## config.mk

```make
export PLATFORM = ihp-sg13g2
export DESIGN_NAME = tdm_demultiplexer
export DESIGN_NICKNAME = d
export VERILOG_FILES = /design/src/rtl/tdm_demux_pkg.sv /design/src/rtl/tdm_slot_tracker.sv /design/src/rtl/tdm_demultiplexer.sv
export SDC_FILE = /design/constraint.sdc
export NUM_CORES = 1
export LEC_CHECK = 0
export ABC_AREA = 1
export ABC_CLOCK_PERIOD_IN_PS = 1050
export BUFFER_PORTS_ARGS = -buffer_cell sg13g2_buf_2
export CELL_PAD_IN_SITES_DETAIL_PLACEMENT = 0
export CELL_PAD_IN_SITES_GLOBAL_PLACEMENT = 1
export CORE_MARGIN = 25
export CORE_UTILIZATION = 40
export DETAILED_ROUTE_END_ITERATION = 10
export HOLD_SLACK_MARGIN = 0.1
export PLACE_DENSITY_LB_ADDON = 0.25
export SLEW_MARGIN = 20
export SYNTH_ARGS = -nofsm -noshare
export SYNTH_HDL_FRONTEND = slang
export SYNTH_SLANG_ARGS = --single-unit
export TNS_END_PERCENT = 10
```

## constraint.sdc

```tcl
create_clock -name clk -period 1.05 [get_ports clk]
set_input_delay 0.105 -clock clk [delete_from_list [all_inputs] [get_ports clk]]
set_output_delay 0.105 -clock clk [all_outputs]
set_load 0.01 [all_outputs]
```

## src/rtl/tdm_demux_pkg.sv

```systemverilog
// Shared types and constants for the 4-channel TDM demultiplexer.
package tdm_demux_pkg;

    localparam int NUM_CH = 4;

    typedef enum logic {
        IDLE    = 1'b0,
        COLLECT = 1'b1
    } state_t;

    typedef logic [1:0] slot_t;

    localparam slot_t CH_A = 2'd0;
    localparam slot_t CH_B = 2'd1;
    localparam slot_t CH_C = 2'd2;
    localparam slot_t CH_D = 2'd3;

    function automatic logic [NUM_CH-1:0] ch_onehot(input slot_t ch);
        return NUM_CH'(1) << ch;
    endfunction

endpackage

```

## src/rtl/tdm_slot_tracker.sv

```systemverilog
// Frame assembly control: decides which shadow slot each word fills, when a frame
// commits and when a partial frame is aborted.
module tdm_slot_tracker
    import tdm_demux_pkg::*;
(
    input  logic              clk,
    input  logic              rst,
    input  logic              din_valid,
    input  logic              sof,
    input  logic              mode,
    input  logic [1:0]        sel,
    output logic [NUM_CH-1:0] we,
    output logic              commit,
    output logic              abort,
    output logic              busy
);

    state_t            state, state_nxt;
    slot_t             slot, slot_nxt;
    logic [NUM_CH-1:0] mask, mask_nxt;
    logic              mode_q;

    // NOTE: sequential state uses non-blocking assignments so every flop samples
    // the pre-edge values of its neighbours, independent of statement order.
    always_ff @(posedge clk) begin
        if (rst) begin
            state  <= IDLE;
            slot   <= CH_A;
            mask   <= '0;
            mode_q <= mode;
        end else begin
            state  <= state_nxt;
            slot   <= slot_nxt;
            mask   <= mask_nxt;
            mode_q <= mode;
        end
    end

    // NOTE: every output of this block gets a default first, so no path can
    // leave a signal unassigned and infer a latch.
    always_comb begin
        state_nxt = state;
        slot_nxt  = slot;
        mask_nxt  = mask;
        we        = '0;
        commit    = 1'b0;
        abort     = 1'b0;

        if (mode != mode_q) begin
            // Addressing scheme changed under us: drop any partial frame and this word.
            abort     = (mask != '0);
            mask_nxt  = '0;
            slot_nxt  = CH_A;
            state_nxt = IDLE;
        end else if (din_valid) begin
            if (mode) begin
                if (sof) begin
                    abort     = (state == COLLECT);
                    we        = ch_onehot(CH_A);
                    mask_nxt  = ch_onehot(CH_A);
                    slot_nxt  = CH_B;
                    state_nxt = COLLECT;
                end else if (state == COLLECT) begin
                    we = ch_onehot(slot);
                    if (slot == CH_D) begin
                        commit    = 1'b1;
                        mask_nxt  = '0;
                        slot_nxt  = CH_A;
                        state_nxt = IDLE;
                    end else begin
                        mask_nxt = mask | ch_onehot(slot);
                        slot_nxt = slot + 2'd1;
                    end
                end
            end else begin
                // Abort clears the mask before the current word is applied.
                if (sof && (mask != '0)) begin
                    abort    = 1'b1;
                    mask_nxt = '0;
                end
                we       = ch_onehot(sel);
                mask_nxt = mask_nxt | ch_onehot(sel);
                if (mask_nxt == '1) begin
                    commit   = 1'b1;
                    mask_nxt = '0;
                end
                state_nxt = IDLE;
            end
        end
    end

    assign busy = (mask != '0);

endmodule

```

## src/rtl/tdm_demultiplexer.sv

```systemverilog
// 1:4 TDM demultiplexer: gathers words into shadow registers and commits all four
// channel outputs together once a full frame has arrived.
module tdm_demultiplexer
    import tdm_demux_pkg::*;
#(
    parameter int W     = 2,
    parameter int CNT_W = 8
) (
    input  logic             clk,
    input  logic             rst,
    input  logic [W-1:0]     din,
    input  logic             din_valid,
    input  logic             sof,
    input  logic             mode,
    input  logic [1:0]       sel,
    output logic [W-1:0]     a,
    output logic [W-1:0]     b,
    output logic [W-1:0]     c,
    output logic [W-1:0]     d,
    output logic             frame_done,
    output logic             err_abort,
    output logic             busy,
    output logic [CNT_W-1:0] frame_cnt
);

    logic [NUM_CH-1:0] we;
    logic              commit;
    logic              abort;
    logic [W-1:0]      shadow [NUM_CH];

    tdm_slot_tracker u_tracker (
        .clk       (clk),
        .rst       (rst),
        .din_valid (din_valid),
        .sof       (sof),
        .mode      (mode),
        .sel       (sel),
        .we        (we),
        .commit    (commit),
        .abort     (abort),
        .busy      (busy)
    );

    // NOTE: the shadow array is small and its reset value is observable, so it is
    // reset explicitly rather than left as an unreset storage array.
    always_ff @(posedge clk) begin
        if (rst) begin
            for (int i = 0; i < NUM_CH; i++) shadow[i] <= '0;
        end else begin
            for (int i = 0; i < NUM_CH; i++) begin
                if (we[i]) shadow[i] <= din;
            end
        end
    end

    // The completing word bypasses the shadow so outputs land one clock after it.
    always_ff @(posedge clk) begin
        if (rst) begin
            a          <= '0;
            b          <= '0;
            c          <= '0;
            d          <= '0;
            frame_done <= 1'b0;
            err_abort  <= 1'b0;
            frame_cnt  <= '0;
        end else begin
            frame_done <= commit;
            err_abort  <= abort;
            if (commit) begin
                a         <= we[CH_A] ? din : shadow[CH_A];
                b         <= we[CH_B] ? din : shadow[CH_B];
                c         <= we[CH_C] ? din : shadow[CH_C];
                d         <= we[CH_D] ? din : shadow[CH_D];
                frame_cnt <= frame_cnt + CNT_W'(1);
            end
        end
    end

endmodule

```

Yosys cells after proc, flatten, opt, wreduce, memory -nomap -nowiden
Memories as Yosys holds them, arrays and structs flattened. A register that Yosys moved wholly into a read port is not among the register bits.
Cells that the tools add are included.
{ "classes": {"reduce_logical": 6, "n_addsub": 2, "n_div": 0, "eq_ne": 4, "mux": 51, "shifts": 2, "multipliers": 0, "bitwise_logic": 6, "order_cmp": 0} }
{ "op_table": {"columns": ["op", "n"], "rows": [
  ["two-way mux 4 bit", 14],
  ["two-way mux 1 bit", 30],
  ["two-way mux 2 bit", 7],
  ["adder 8 x 1 -> 8 bit (second input constant)", 1],
  ["OR 4 bit", 2],
  ["left shift 1 x 2 -> 4 bit (first input constant)", 2],
  ["== test 4 bit (second input constant)", 1],
  ["OR 1 bit", 4],
  ["nonzero test 4 bit", 1],
  ["inequality test 3 x 2 -> 1 bit (second input constant)", 1],
  ["AND reduction 3 bit", 1],
  ["adder 2 x 1 -> 2 bit (second input constant)", 1],
  ["== test 2 bit (second input constant)", 1],
  ["AND reduction 2 bit", 1],
  ["nonzero test 2 bit", 1],
  ["OR reduction 2 bit", 1],
  ["logical AND 1 bit", 1],
  ["inequality test 1 bit", 1]
]} }
{ "totals": {"reg_bits": 18, "latch_bits": 0, "wordCells": 79, "memories": 1, "ram_bits": 8, "rom_bits": 0} }
{ "mem_list": {"columns": ["memory", "depth", "word_bits", "read_ports", "rd_clocked_by_memory_dff", "write_ports", "line", "rtl"], "rows": [
  ["shadow", 4, 2, 4, 4, 4, "tdm_demultiplexer.sv:29", "logic [W-1:0] shadow [NUM_CH];"]
]} }

Longest topological paths before layout
Gate-level depths: netlist of the first run.
{ "logic_depth": {"ltp_word": 12, "ltp_mapped": 12} }

By module
Synthesis of the first run repeated with hierarchy kept, for this count alone.
{ "hier_totals": {"cells_unflattened": 236, "hier_area_um2": 3325.7} }
{ "modules_own_cells": {"columns": ["module", "n_inst", "area_each_um2", "cells_per_inst"], "rows": [
  ["tdm_demultiplexer", 1, 2095.6, 123],
  ["tdm_slot_tracker", 1, 1230.1, 113]
]} }

Worst setup path before layout of the first run
OpenSTA, ideal clock, no wires.
{ "synth_timing": {"path_kind": "register to register", "start": "reg u_tracker.slot[0]", "end": "reg a[1], read port of shadow", "n_path_buf": 1, "setup_time_ns": 0.119, "stages_incl_launch_ff": 10, "arrival_time_ns": 0.899, "synth_period_minus_slack_ns": 1.018, "slack_ns": 0.032, "cell_sequence": "dfrbpq_1 -> inv_1 -> nor2_1 -> nand3b_1 -> nand2_2 -> nand2_2 -> buf_4 -> nand2b_2 -> nand2_1 -> nor2_2"} }
{ "synth_via": {"elab_chain_len": 7} }
{ "synth_rtl": {"columns": ["item", "line", "rtl"], "rows": [
  ["from (decl)", "tdm_slot_tracker.sv:19", "slot_t slot, slot_nxt;"],
  ["from (signal assigned)", "tdm_slot_tracker.sv:33", "slot <= slot_nxt;"],
  ["== test 2 bit", "tdm_slot_tracker.sv:65", "if (slot == CH_D) begin"],
  ["two-way mux 1 bit", "tdm_slot_tracker.sv:65", null],
  ["two-way mux 1 bit", "tdm_slot_tracker.sv:63", "end else if (state == COLLECT) begin"],
  ["two-way mux 1 bit", "tdm_slot_tracker.sv:57", "if (sof) begin"],
  ["two-way mux 1 bit", "tdm_slot_tracker.sv:56", "if (mode) begin"],
  ["two-way mux 1 bit", "tdm_slot_tracker.sv:55", "end else if (din_valid) begin"],
  ["two-way mux 1 bit", "tdm_slot_tracker.sv:49", "if (mode != mode_q) begin"],
  ["to (decl)", "tdm_demultiplexer.sv:16", "output logic [W-1:0] a,"]
]} }
No other way between the ends.
A chain may end at the register's enable or synchronous reset.

Worst setup path in the final report of the first run
{ "layout_timing": {"start": "reg u_tracker.slot[0]", "end": "reg a[0], read port of shadow"} }
The elaborated chain is that of the path after synthesis.

==> summary.md, run 1 <==
| Metric | Value |
|---|---|
| GRT Resource Usage Total | 4.861% |
| Final setup violation count | 4 |
| Worst Path Required | 1.16 ns |
| Final worst path period share | 102.0% |
| Layout fillers | about 530 |
| Post-Route WL | 6.728 mm |
| Core area | ~0.0084 mm^2 |
| Unique masters post-synth | 26 |
| Total chip power | 0.002609 W |
| Fin Hold WS | 0.1213 ns |
| Yosys top cell area share | 48.11% |
| LEAKAGE | 247.3 nW |
| Buffers on Ports | 27 |
| Area added between synthesis and finish | 33.65% |
| Capture point of the worst reg-to-reg path | a[0] |
| Total gr overflow | 0 |
| Count leader, synth | nand2_1 |
| Setup crit end | a[0] |
| Metal3 wire len | 2.920 mm |
| N_diodes | 0 |
| Post-synthesis sequential area ratio | around 48% |
| WL Metal2 | 3.631 mm |
| Primary FF master, synth | dfrbpq_1 |
| Layout Nets | 367 |
| CTS tree | done |
| Power per cell area | 563.8 mW/mm^2 |
| Fin worst setup slack | -0.02102 ns |
| FF-to-FF setup slack | -0.02 ns |
| Die area | roughly 0.020 mm^2 |
| DR vias | 1780 |
| Metal4 routed WL | 176 um |
| Largest net degree at the start of global routing | 9 |
| First-pass DRT Iterations | 4 |
| Area leader, netlist | dfrbpq_1 |
| Hold crit path type | input port to flip-flop |
| RSZ-0062 raised after global routing | yes |
| Antenna Nets Post-Route | 0 |
| Tightest Pin Transition | 0.1927 ns |
| Starting Density | about 41% |
| Max layer used | Metal4 |
| Die H | 143.0 um |
| Worst slew margin | a little over 90% |
| Post-Syn Area | 0.003462 mm^2 |
| Syn_area_per_cell | 14.55 um^2 |
| Critical path startpoint category | flip-flop |
| Rows | 24 |
| CP Launch Point | u_tracker.slot[0] |
| Status | finished with violations |
| Slew Viols, Final | 0 |
| Gate Count Post-Synth | 238 |
| Maximum clock frequency | 933.7 MHz |
| Clock sink count | 34 |
| H-tree levels | 3 |
| Yosys Warn Count | 1 |
| Final hold viol count | 0 |
| Top area cells in the synthesized netlist | dfrbpq_1, nand2_1, nor2_2 |
| Crit end category | flip-flop |
| WL/cell | 18.59 um |
| Remaining DRCs | 0 |
| Gpl congestion | about 0.51 |
| Fraction of layout cells with a size suffix above 1 | 28.73% |
| Crit Path Max Fanout | 4 |
| Initial antenna violation count | 0 |
| Dpl hpwl | 5.024 mm |
| Avg Vias per Cell | between 4 and 5 |
| Worst R2R Path Depth | 10 |
| Die outline width | 143.0 um |
| Top-Level Pins | 28 |
| Max-fanout violation count | 0 |
| Max_cap viols | 0 |
| Top cells by count, synth | nand2_1, dfrbpq_1, inv_1, a21oi_1, nor2_2 |
| Yosys reg bits | 34 |
| Vias in the first global route | 1807 |
| First-pass GRT wire length | 10.74 mm |
| Crit Path Class | flip-flop to flip-flop |
| Fin util | 55.34% |
| Worst r2r src | u_tracker.slot[0] |
| Worst-case clock buffer depth | 2 |
| Initial DRC count | 85 |
| Clk_skew | just over 0.007 ns |
| Worst-Skew Late Latency | 0.23 ns |
| CP arrival | 1.18 ns |
| Clock Root Buffer | buf_4 |
| Violated checks | setup timing |
| Tap Count | 0 |
| Final min period | 1.071 ns |
| Worst VDD drop | 23.44 mV |
| Worst-path clk slew | 0.04 ns |
| CTS Buf Count | 9 |
## per-stage QoR
step	instance area [um^2]	worst slack, ns	cells	TNS [ns]
2_1_floorplan	3701	0.03225	271	0
3_3_place_gp	4209	-0.06972	336	-0.4735
3_5_place_dp	4209	-0.06887	336	-0.6886
4_1_cts	4451	-0.01433	355	-0.05516
5_1_grt	4627	-0.1120	362	-1.272
6_report	4627	-0.02102	362	-0.04345
## state kept, by name (all words and copies together) (netlist names)
| signal | flops |
|---|---|
| frame_cnt | 8 |
| u_tracker.mode_q | 1 |
| b | 2 |
| u_tracker.slot | 2 |
| u_tracker.state | 1 |
| shadow | 8 |
| d | 2 |
| u_tracker.mask | 4 |
| a | 2 |
| frame_done | 1 |
| err_abort | 1 |
| c | 2 |
## power by group
group	switching, W	internal [W]	total, W
Sequential	0.00000444	0.00177	0.00177
Combinational	0.000113	0.0000647	0.000178
Clock	0.000328	0.000331	0.000659
Total	0.000446	0.00216	0.00261
## placed cells by master, fill, tap and decap left out, drive strengths merged
cell         netlist  layout
buf                5      88
nand2             62      62
tiehi              1      34
dfrbpq            34      34
nor2              31      31
inv               23      29
a21oi             18      18
nand3             15      15
nand2b            14      14
o21ai             12      12
and2               6       6
xnor2              5       5
xor2               3       3
a22oi              3       3
nor2b              2       2
dlygate4sd3        0       2
nand3b             1       1
nor4               1       1
nor3               1       1
a21o               1       1
## area by class of cell
cell class                 instances  area (um^2)  area share, %
clock buffer                       9        130.6          2.824
clock inverter                     6        32.66         0.7059
inverter                          23        143.3          3.098
multi-input combinational        175         1675          36.20
sequential                        34         1675          36.20
tie                               34        246.8          5.333
timing repair buffer              81        723.9          15.65
## worst min path at each step
stage | slack, ns | cells past startpoint | from | end
6_report | 0.12 | 3 | din[0] | shadow[3][0]
5_1_grt | 0.11 | 3 | din[0] | shadow[3][0]
4_1_cts | 0.11 | 3 | din[0] | shadow[3][0]
3_5_place_dp | 0.23 | 1 | mode | u_tracker.mode_q
3_3_place_gp | 0.24 | 1 | mode | u_tracker.mode_q
2_1_floorplan | 0.14 | 0 | mode | u_tracker.mode_q
## critical path: stages, from the launching register on
cell	delay, ns
dfrbpq_2	0.20
inv_4	0.03
buf_8	0.06
nand2_2	0.06
nand2_2	0.04
nand3_1	0.11
nor2_2	0.12
buf_1	0.09
o21ai_1	0.11
nor2_2	0.09
nor2_2	0.05
## cells by family after synthesis
logic type / Yosys count / synth area share [%]
DFF: 34 / 48.11
AOI/OAI and AO/OA: 34 / 9.169
buffers and inverters: 28 / 6.027
and+or+nand+nor: 133 / 33.12
other: 1 / 0.2097
xor gates and xnor gates: 8 / 3.354
## metal layers
layer	vias to the layer above	global-route usage [%]
Metal5	-	0
Metal2	756	12.58
Metal4	0	0
Metal1	993	-
Metal3	31	7.458
## what timing repair did
action / 4_1_cts / 5_1_grt
hold buffers: 2 / 0
setup buffers: 2 / 8
resized for setup: 8 / 32
pin swaps: 6 / 12
endpoints found under the setup margin: 14 / 24
endpoints found under the hold margin: 6 / 0
Note: power is estimated with default switching activity, not from simulation.
==> inputs of run 2 (changes only) <==
CORE_MARGIN = not set   (was 25)
==> summary.md, run 2 (synthesized netlist as in run 1, its figures left out) <==
| Metric | Value |
|---|---|
| Area added between synthesis and finish | 30.87% |
| Final worst path period share | 101.4% |
| Total chip power | 0.002610 W |
| Rows | 24 |
| DP Area | ~0.0042 mm^2 |
| WL/cell | 17.89 um |
| RSZ-0062 raised after global routing | yes |
| First-pass DRT Iterations | 5 |
| Die area | around 0.016 mm^2 |
| First-pass GRT wire length | 10.46 mm |
| Setup TNS | -0.03414 ns |
| Worst-case clock buffer depth | 2 |
| Fin util | 53.91% |
| Final min period | between 1 and 1.5 ns |
| Worst-path clk slew | 0.04 ns |
| Layout fillers | 526 |
| Largest net degree at the start of global routing | 9 |
| Layout Nets | ~370 |
| Fin worst setup slack | -0.01451 ns |
| Top-Level Pins | 28 |
| Starting Density | 41.19% |
| Maximum clock frequency | 939.4 MHz |
| Fraction of layout cells with a size suffix above 1 | 23.06% |
| Slew Viols, Final | 0 |
| Worst slew margin | 92.61% |
| Global routing's busiest layer | Metal2 |
| Clock Root Buffer | buf_4 |
| Crit end category | flip-flop |
| N_diodes | 0 |
| Avg Vias per Cell | 4.836 |
| Violated checks | setup timing |
| LEAKAGE | 257.2 nW |
| Initial antenna violation count | 0 |
| Gpl congestion | slightly below 0.5 |
| GR Util Metal3 | 9.267% |
| Dpl hpwl | 4.987 mm |
| Critical path startpoint category | flip-flop |
| Leading cell type in the layout, fill and taps excluded | nand2_1 |
| Final setup violation count | 5 |
| Max_cap viols | 0 |
| Worst-Skew Late Latency | ~0.23 ns |
| Final hold viol count | 0 |
| Top Registers | frame_cnt: 8 flops, shadow: 8 flops, u_tracker.mask: 4 flops |
| Remaining DRCs | 0 |
| Tightest Pin Transition | 0.1852 ns |
| Worst VDD drop | roughly 14 mV |
| CTS Buf Count | 9 |
| Power per cell area | 576.1 mW/mm^2 |
| Hold crit path type | input port to flip-flop |
| Clock sink count | 34 |
| Status | finished with violations |
| Crit Path Class | flip-flop to flip-flop |
| Crit Path Max Fanout | 8 |
| Max-fanout violation count | 0 |
| Initial DRC count | 59 |
| DR vias | 1741 |
| Metal4 usage | 0.1168% |
| Buffers on Ports | 27 |
| Post-route cell area | 0.004531 mm^2 |
| Total gr overflow | 0 |
| H-tree levels | 3 |
| Clk_skew | 0.002807 ns |
| CP arrival | 1.19 ns |
| Vias in the first global route | 1818 |
| Metal2 usage | 14.92% |
| Antenna Nets Post-Route | 0 |
| Fin Hold WS | 0.1268 ns |
| Register area | 0.001669 mm^2 |
| GRT Resource Usage Total | under 10% |
| Most frequent cells in the layout | nand2_1, buf_1, tiehi, dfrbpq_1, buf_2 |
| Die outline width | 128.0 um |
| Post-Route WL | 6.439 mm |
| CTS tree | done |
| Tap Count | 0 |
| Core area | 0.008404 mm^2 |
| Area of the multi-input gates | ~0.0016 mm^2 |
| Worst Path Required | 1.17 ns |
| Die H | 128.0 um |
[run 2: path summary, 6_finish.rpt]
| kind | startpoint | to | slack [ns] | cells past startpoint |
|---|---|---|---|---|
| setup / recovery | u_tracker.slot[0] | d[0] | -0.01 | 10 |
| hold / removal | din[1] | shadow[3][1] | 0.13 | 3 |
| setup reg to reg | u_tracker.slot[0] | d[0] | -0.01 | 10 |
| hold reg to reg | u_tracker.state | u_tracker.state | 0.32 | 2 |
[run 2: per-layer routing]
layer,wire (um),part of all wire [%]
Metal3,2800,43
Metal2,3548,55
Metal5,0,0
Metal4,90,1.4
[run 2: power breakdown]
| group | internal (W) | switching [W] |
|---|---|---|
| Clock | 0.000331 | 0.000339 |
| Combinational | 0.0000624 | 0.000109 |
| Sequential | 0.00177 | 0.00000395 |
| Total | 0.00216 | 0.000451 |
[run 2: through the flow]
| step | instances | worst slack [ns] |
|---|---|---|
| after CTS | 355 | -0.05199 |
| after global routing | 360 | -0.09427 |
| after detailed placement | 338 | -0.05208 |
| after floorplan | 271 | 0.03225 |
| after global placement | 338 | -0.02341 |
| final | 360 | -0.01451 |
[run 2: worst max-delay path, stage by stage (launching register included)]
cell and delay [ns]:
dfrbpq_1 0.18, inv_1 0.08, nor2_2 0.07, nand3b_1 0.10
buf_4 0.10, nand2_2 0.04, nand2_2 0.10, buf_8 0.12
buf_1 0.07, nor2_2 0.05, nor2_1 0.04
[run 2: area by class of cell]
type                       instances  area share, %
timing repair buffer              79          15.54
clock buffer                       9          2.883
clock inverter                     6         0.7209
tie                               34          5.447
multi-input combinational        175          35.56
sequential                        34          36.84
inverter                          23          3.004
[run 2: repair_timing]
action	CTS	global route
endpoints found under the hold margin	5	0
endpoints found under the setup margin	16	26
gates resized for setup	1	13
setup buffers	0	5
hold buffers	2	0
pin swaps	0	3
==> inputs of run 3 (changes only) <==
PLACE_DENSITY = 0.79   (was not set)
PLACE_DENSITY_LB_ADDON = not set   (was 0.25)
SKIP_CTS_REPAIR_TIMING = 1   (was not set)
==> summary.md, run 3 (synthesized netlist as in run 1, its figures left out) <==
| Metric | Value |
|---|---|
| Clock sink count | 34 |
| Maximum clock frequency | 974.2 MHz |
| Initial DRC count | 83 |
| Register area | 0.001677 mm^2 |
| Area of the multi-input gates | 0.001671 mm^2 |
| Clock Root Buffer | buf_4 |
| Worst-case clock buffer depth | 2 |
| Die outline width | 128.0 um |
| Layout Nets | 366 |
| Power per cell area | roughly 570 mW/mm^2 |
| Fin Hold WS | 0.1167 ns |
| DP Area | 0.004217 mm^2 |
| Fin worst setup slack | 0.02348 ns |
| Worst VDD drop | between 6 and 7 mV |
| Final hold viol count | 0 |
| Core area | 0.008404 mm^2 |
| GRT Resource Usage Total | approximately 5.7% |
| Worst-path clk slew | 0.04 ns |
| Slew Viols, Final | 0 |
| Critical path startpoint category | flip-flop |
| Layout fillers | 509 |
| Slowest CP cell | dfrbpq_2 |
| Avg Vias per Cell | 4.848 |
| Metal4 usage | 0% |
| Total gr overflow | 0 |
| Total chip power | about 0.0026 W |
| Fraction of layout cells with a size suffix above 1 | 28.81% |
| First-pass GRT wire length | 10.07 mm |
| Worst slew margin | 92.28% |
| RSZ-0062 raised after global routing | yes |
| Worst Path Required | 1.17 ns |
| Rows | 24 |
| GR Util Metal3 | 9.200% |
| First-pass DRT Iterations | 4 |
| Die H | between 100 and 150 um |
| Max_cap viols | 0 |
| Final worst path period share | 97.76% |
| Global routing's busiest layer | Metal2 |
| Max-fanout violation count | 0 |
| Top-Level Pins | 28 |
| Final Instance Count excl. Fillers | between 300 and 400 |
| N_diodes | 0 |
| Gpl congestion | a little under 0.5 |
| Tightest Pin Transition | 0.1936 ns |
| Clk_skew | 0.006396 ns |
| Dpl hpwl | approximately 4.8 mm |
| Setup WS pre-CTS | -0.05504 ns |
| Most frequent cells in the layout | buf_1, nand2_1, tiehi, buf_2, dfrbpq_1 |
| CP most frequent cell | nand2_2 |
| Initial antenna violation count | 0 |
| Top Registers | frame_cnt: 8 flops, shadow: 8 flops, u_tracker.mask: 4 flops |
| LEAKAGE | between 200 and 300 nW |
| CP arrival | about 1.1 ns |
| Dpl cells | 336 |
| Crit-path cells | nand2_2 > nand2_2 > nand2_2 > nor2_2 > nand2_2 > nand2_2 > nand2_2 > buf_8 > buf_1 > nor2_2 > nor2_2 |
| Antenna Nets Post-Route | 0 |
| Crit Path Max Fanout | 6 |
| WL/cell | 17.40 um |
| Buffers on Ports | 27 |
| Starting Density | between 40% and 50% |
| H-tree levels | 3 |
| Area added between synthesis and finish | 33.07% |
| Tap Count | 0 |
| Remaining DRCs | 0 |
| Delay of the slowest cell on the worst path | 0.20 ns |
| DR vias | ~1800 |
| Post-route cell area | 0.004607 mm^2 |
| Vias in the first global route | 1782 |
| CTS tree | done |
| Final setup violation count | 0 |
| CTS Buf Count | 9 |
| Post-Route WL | 6.281 mm |
| Status | finished clean |
| Hold crit path type | input port to flip-flop |
| Leading cell type in the layout, fill and taps excluded | buf_1 |
| Die area | 0.01639 mm^2 |
| Worst-Skew Late Latency | 0.23 ns |
| Crit end category | flip-flop |
| Metal2 usage | 14.08% |
| Largest net degree at the start of global routing | 9 |
| Crit Path Class | flip-flop to flip-flop |
| Final min period | slightly above 1 ns |
run 3: cell count changes in the layout (fill, tap and decap cells not counted), moves of 3 or more:
| cell | previous run | this run |
|---|---|---|
| dfrbpq_1 | 32 | 28 |
| nor2_1 | 13 | 10 |
| nand2_1 | 53 | 41 |
| dfrbpq_2 | 2 | 6 |
| nor2_2 | 18 | 21 |
| nand2_2 | 9 | 21 |
run 3: worst paths after layout:
check / startpoint / to / slack (ns) / cells past startpoint
worst min-delay path: din[1] / shadow[3][1] / 0.12 / 3
worst max-delay path: u_tracker.mask[2] / c[0] / 0.02 / 11
worst max register to register: u_tracker.mask[2] / c[0] / 0.02 / 11
worst min register to register: shadow[3][1] / shadow[3][1] / 0.31 / 2
run 3: final cells by class:
class | instances | area share [%]
sequential | 34 | 36.39
multi-input combinational | 175 | 36.27
timing repair buffer | 80 | 15.40
tie | 34 | 5.356
inverter | 23 | 3.033
clock buffer | 9 | 2.836
clock inverter | 6 | 0.7089
run 3: power breakdown:
part	switching, W	total, W	internal (W)
Combinational	0.000112	0.000177	0.0000655
Clock	0.000333	0.000664	0.000331
Sequential	0.00000405	0.00177	0.00177
Total	0.000449	0.00261	0.00216
run 3: worst max-delay path: cells and delay by family, from the launching register on:
| kind | cells | cell delay [ns] |
|---|---|---|
| flip-flops | 1 | 0.20 |
| buffers and inverters | 2 | 0.18 |
| AND/OR/NAND/NOR | 9 | 0.52 |
run 3: stage by stage:
stage,utilization [%],setup TNS (ns)
floorplan,-,0
global placement,50.17,-0.3428
detailed placement,50.17,-0.3414
CTS,52.12,-0.4575
global route,54.81,-1.264
finish,54.81,0
run 3: routing by layer:
metal | vias to the layer above | wire length, um
Metal1 | 993 | -
Metal4 | 0 | 98
Metal3 | 20 | 2739
Metal5 | - | 0
Metal2 | 737 | 3443
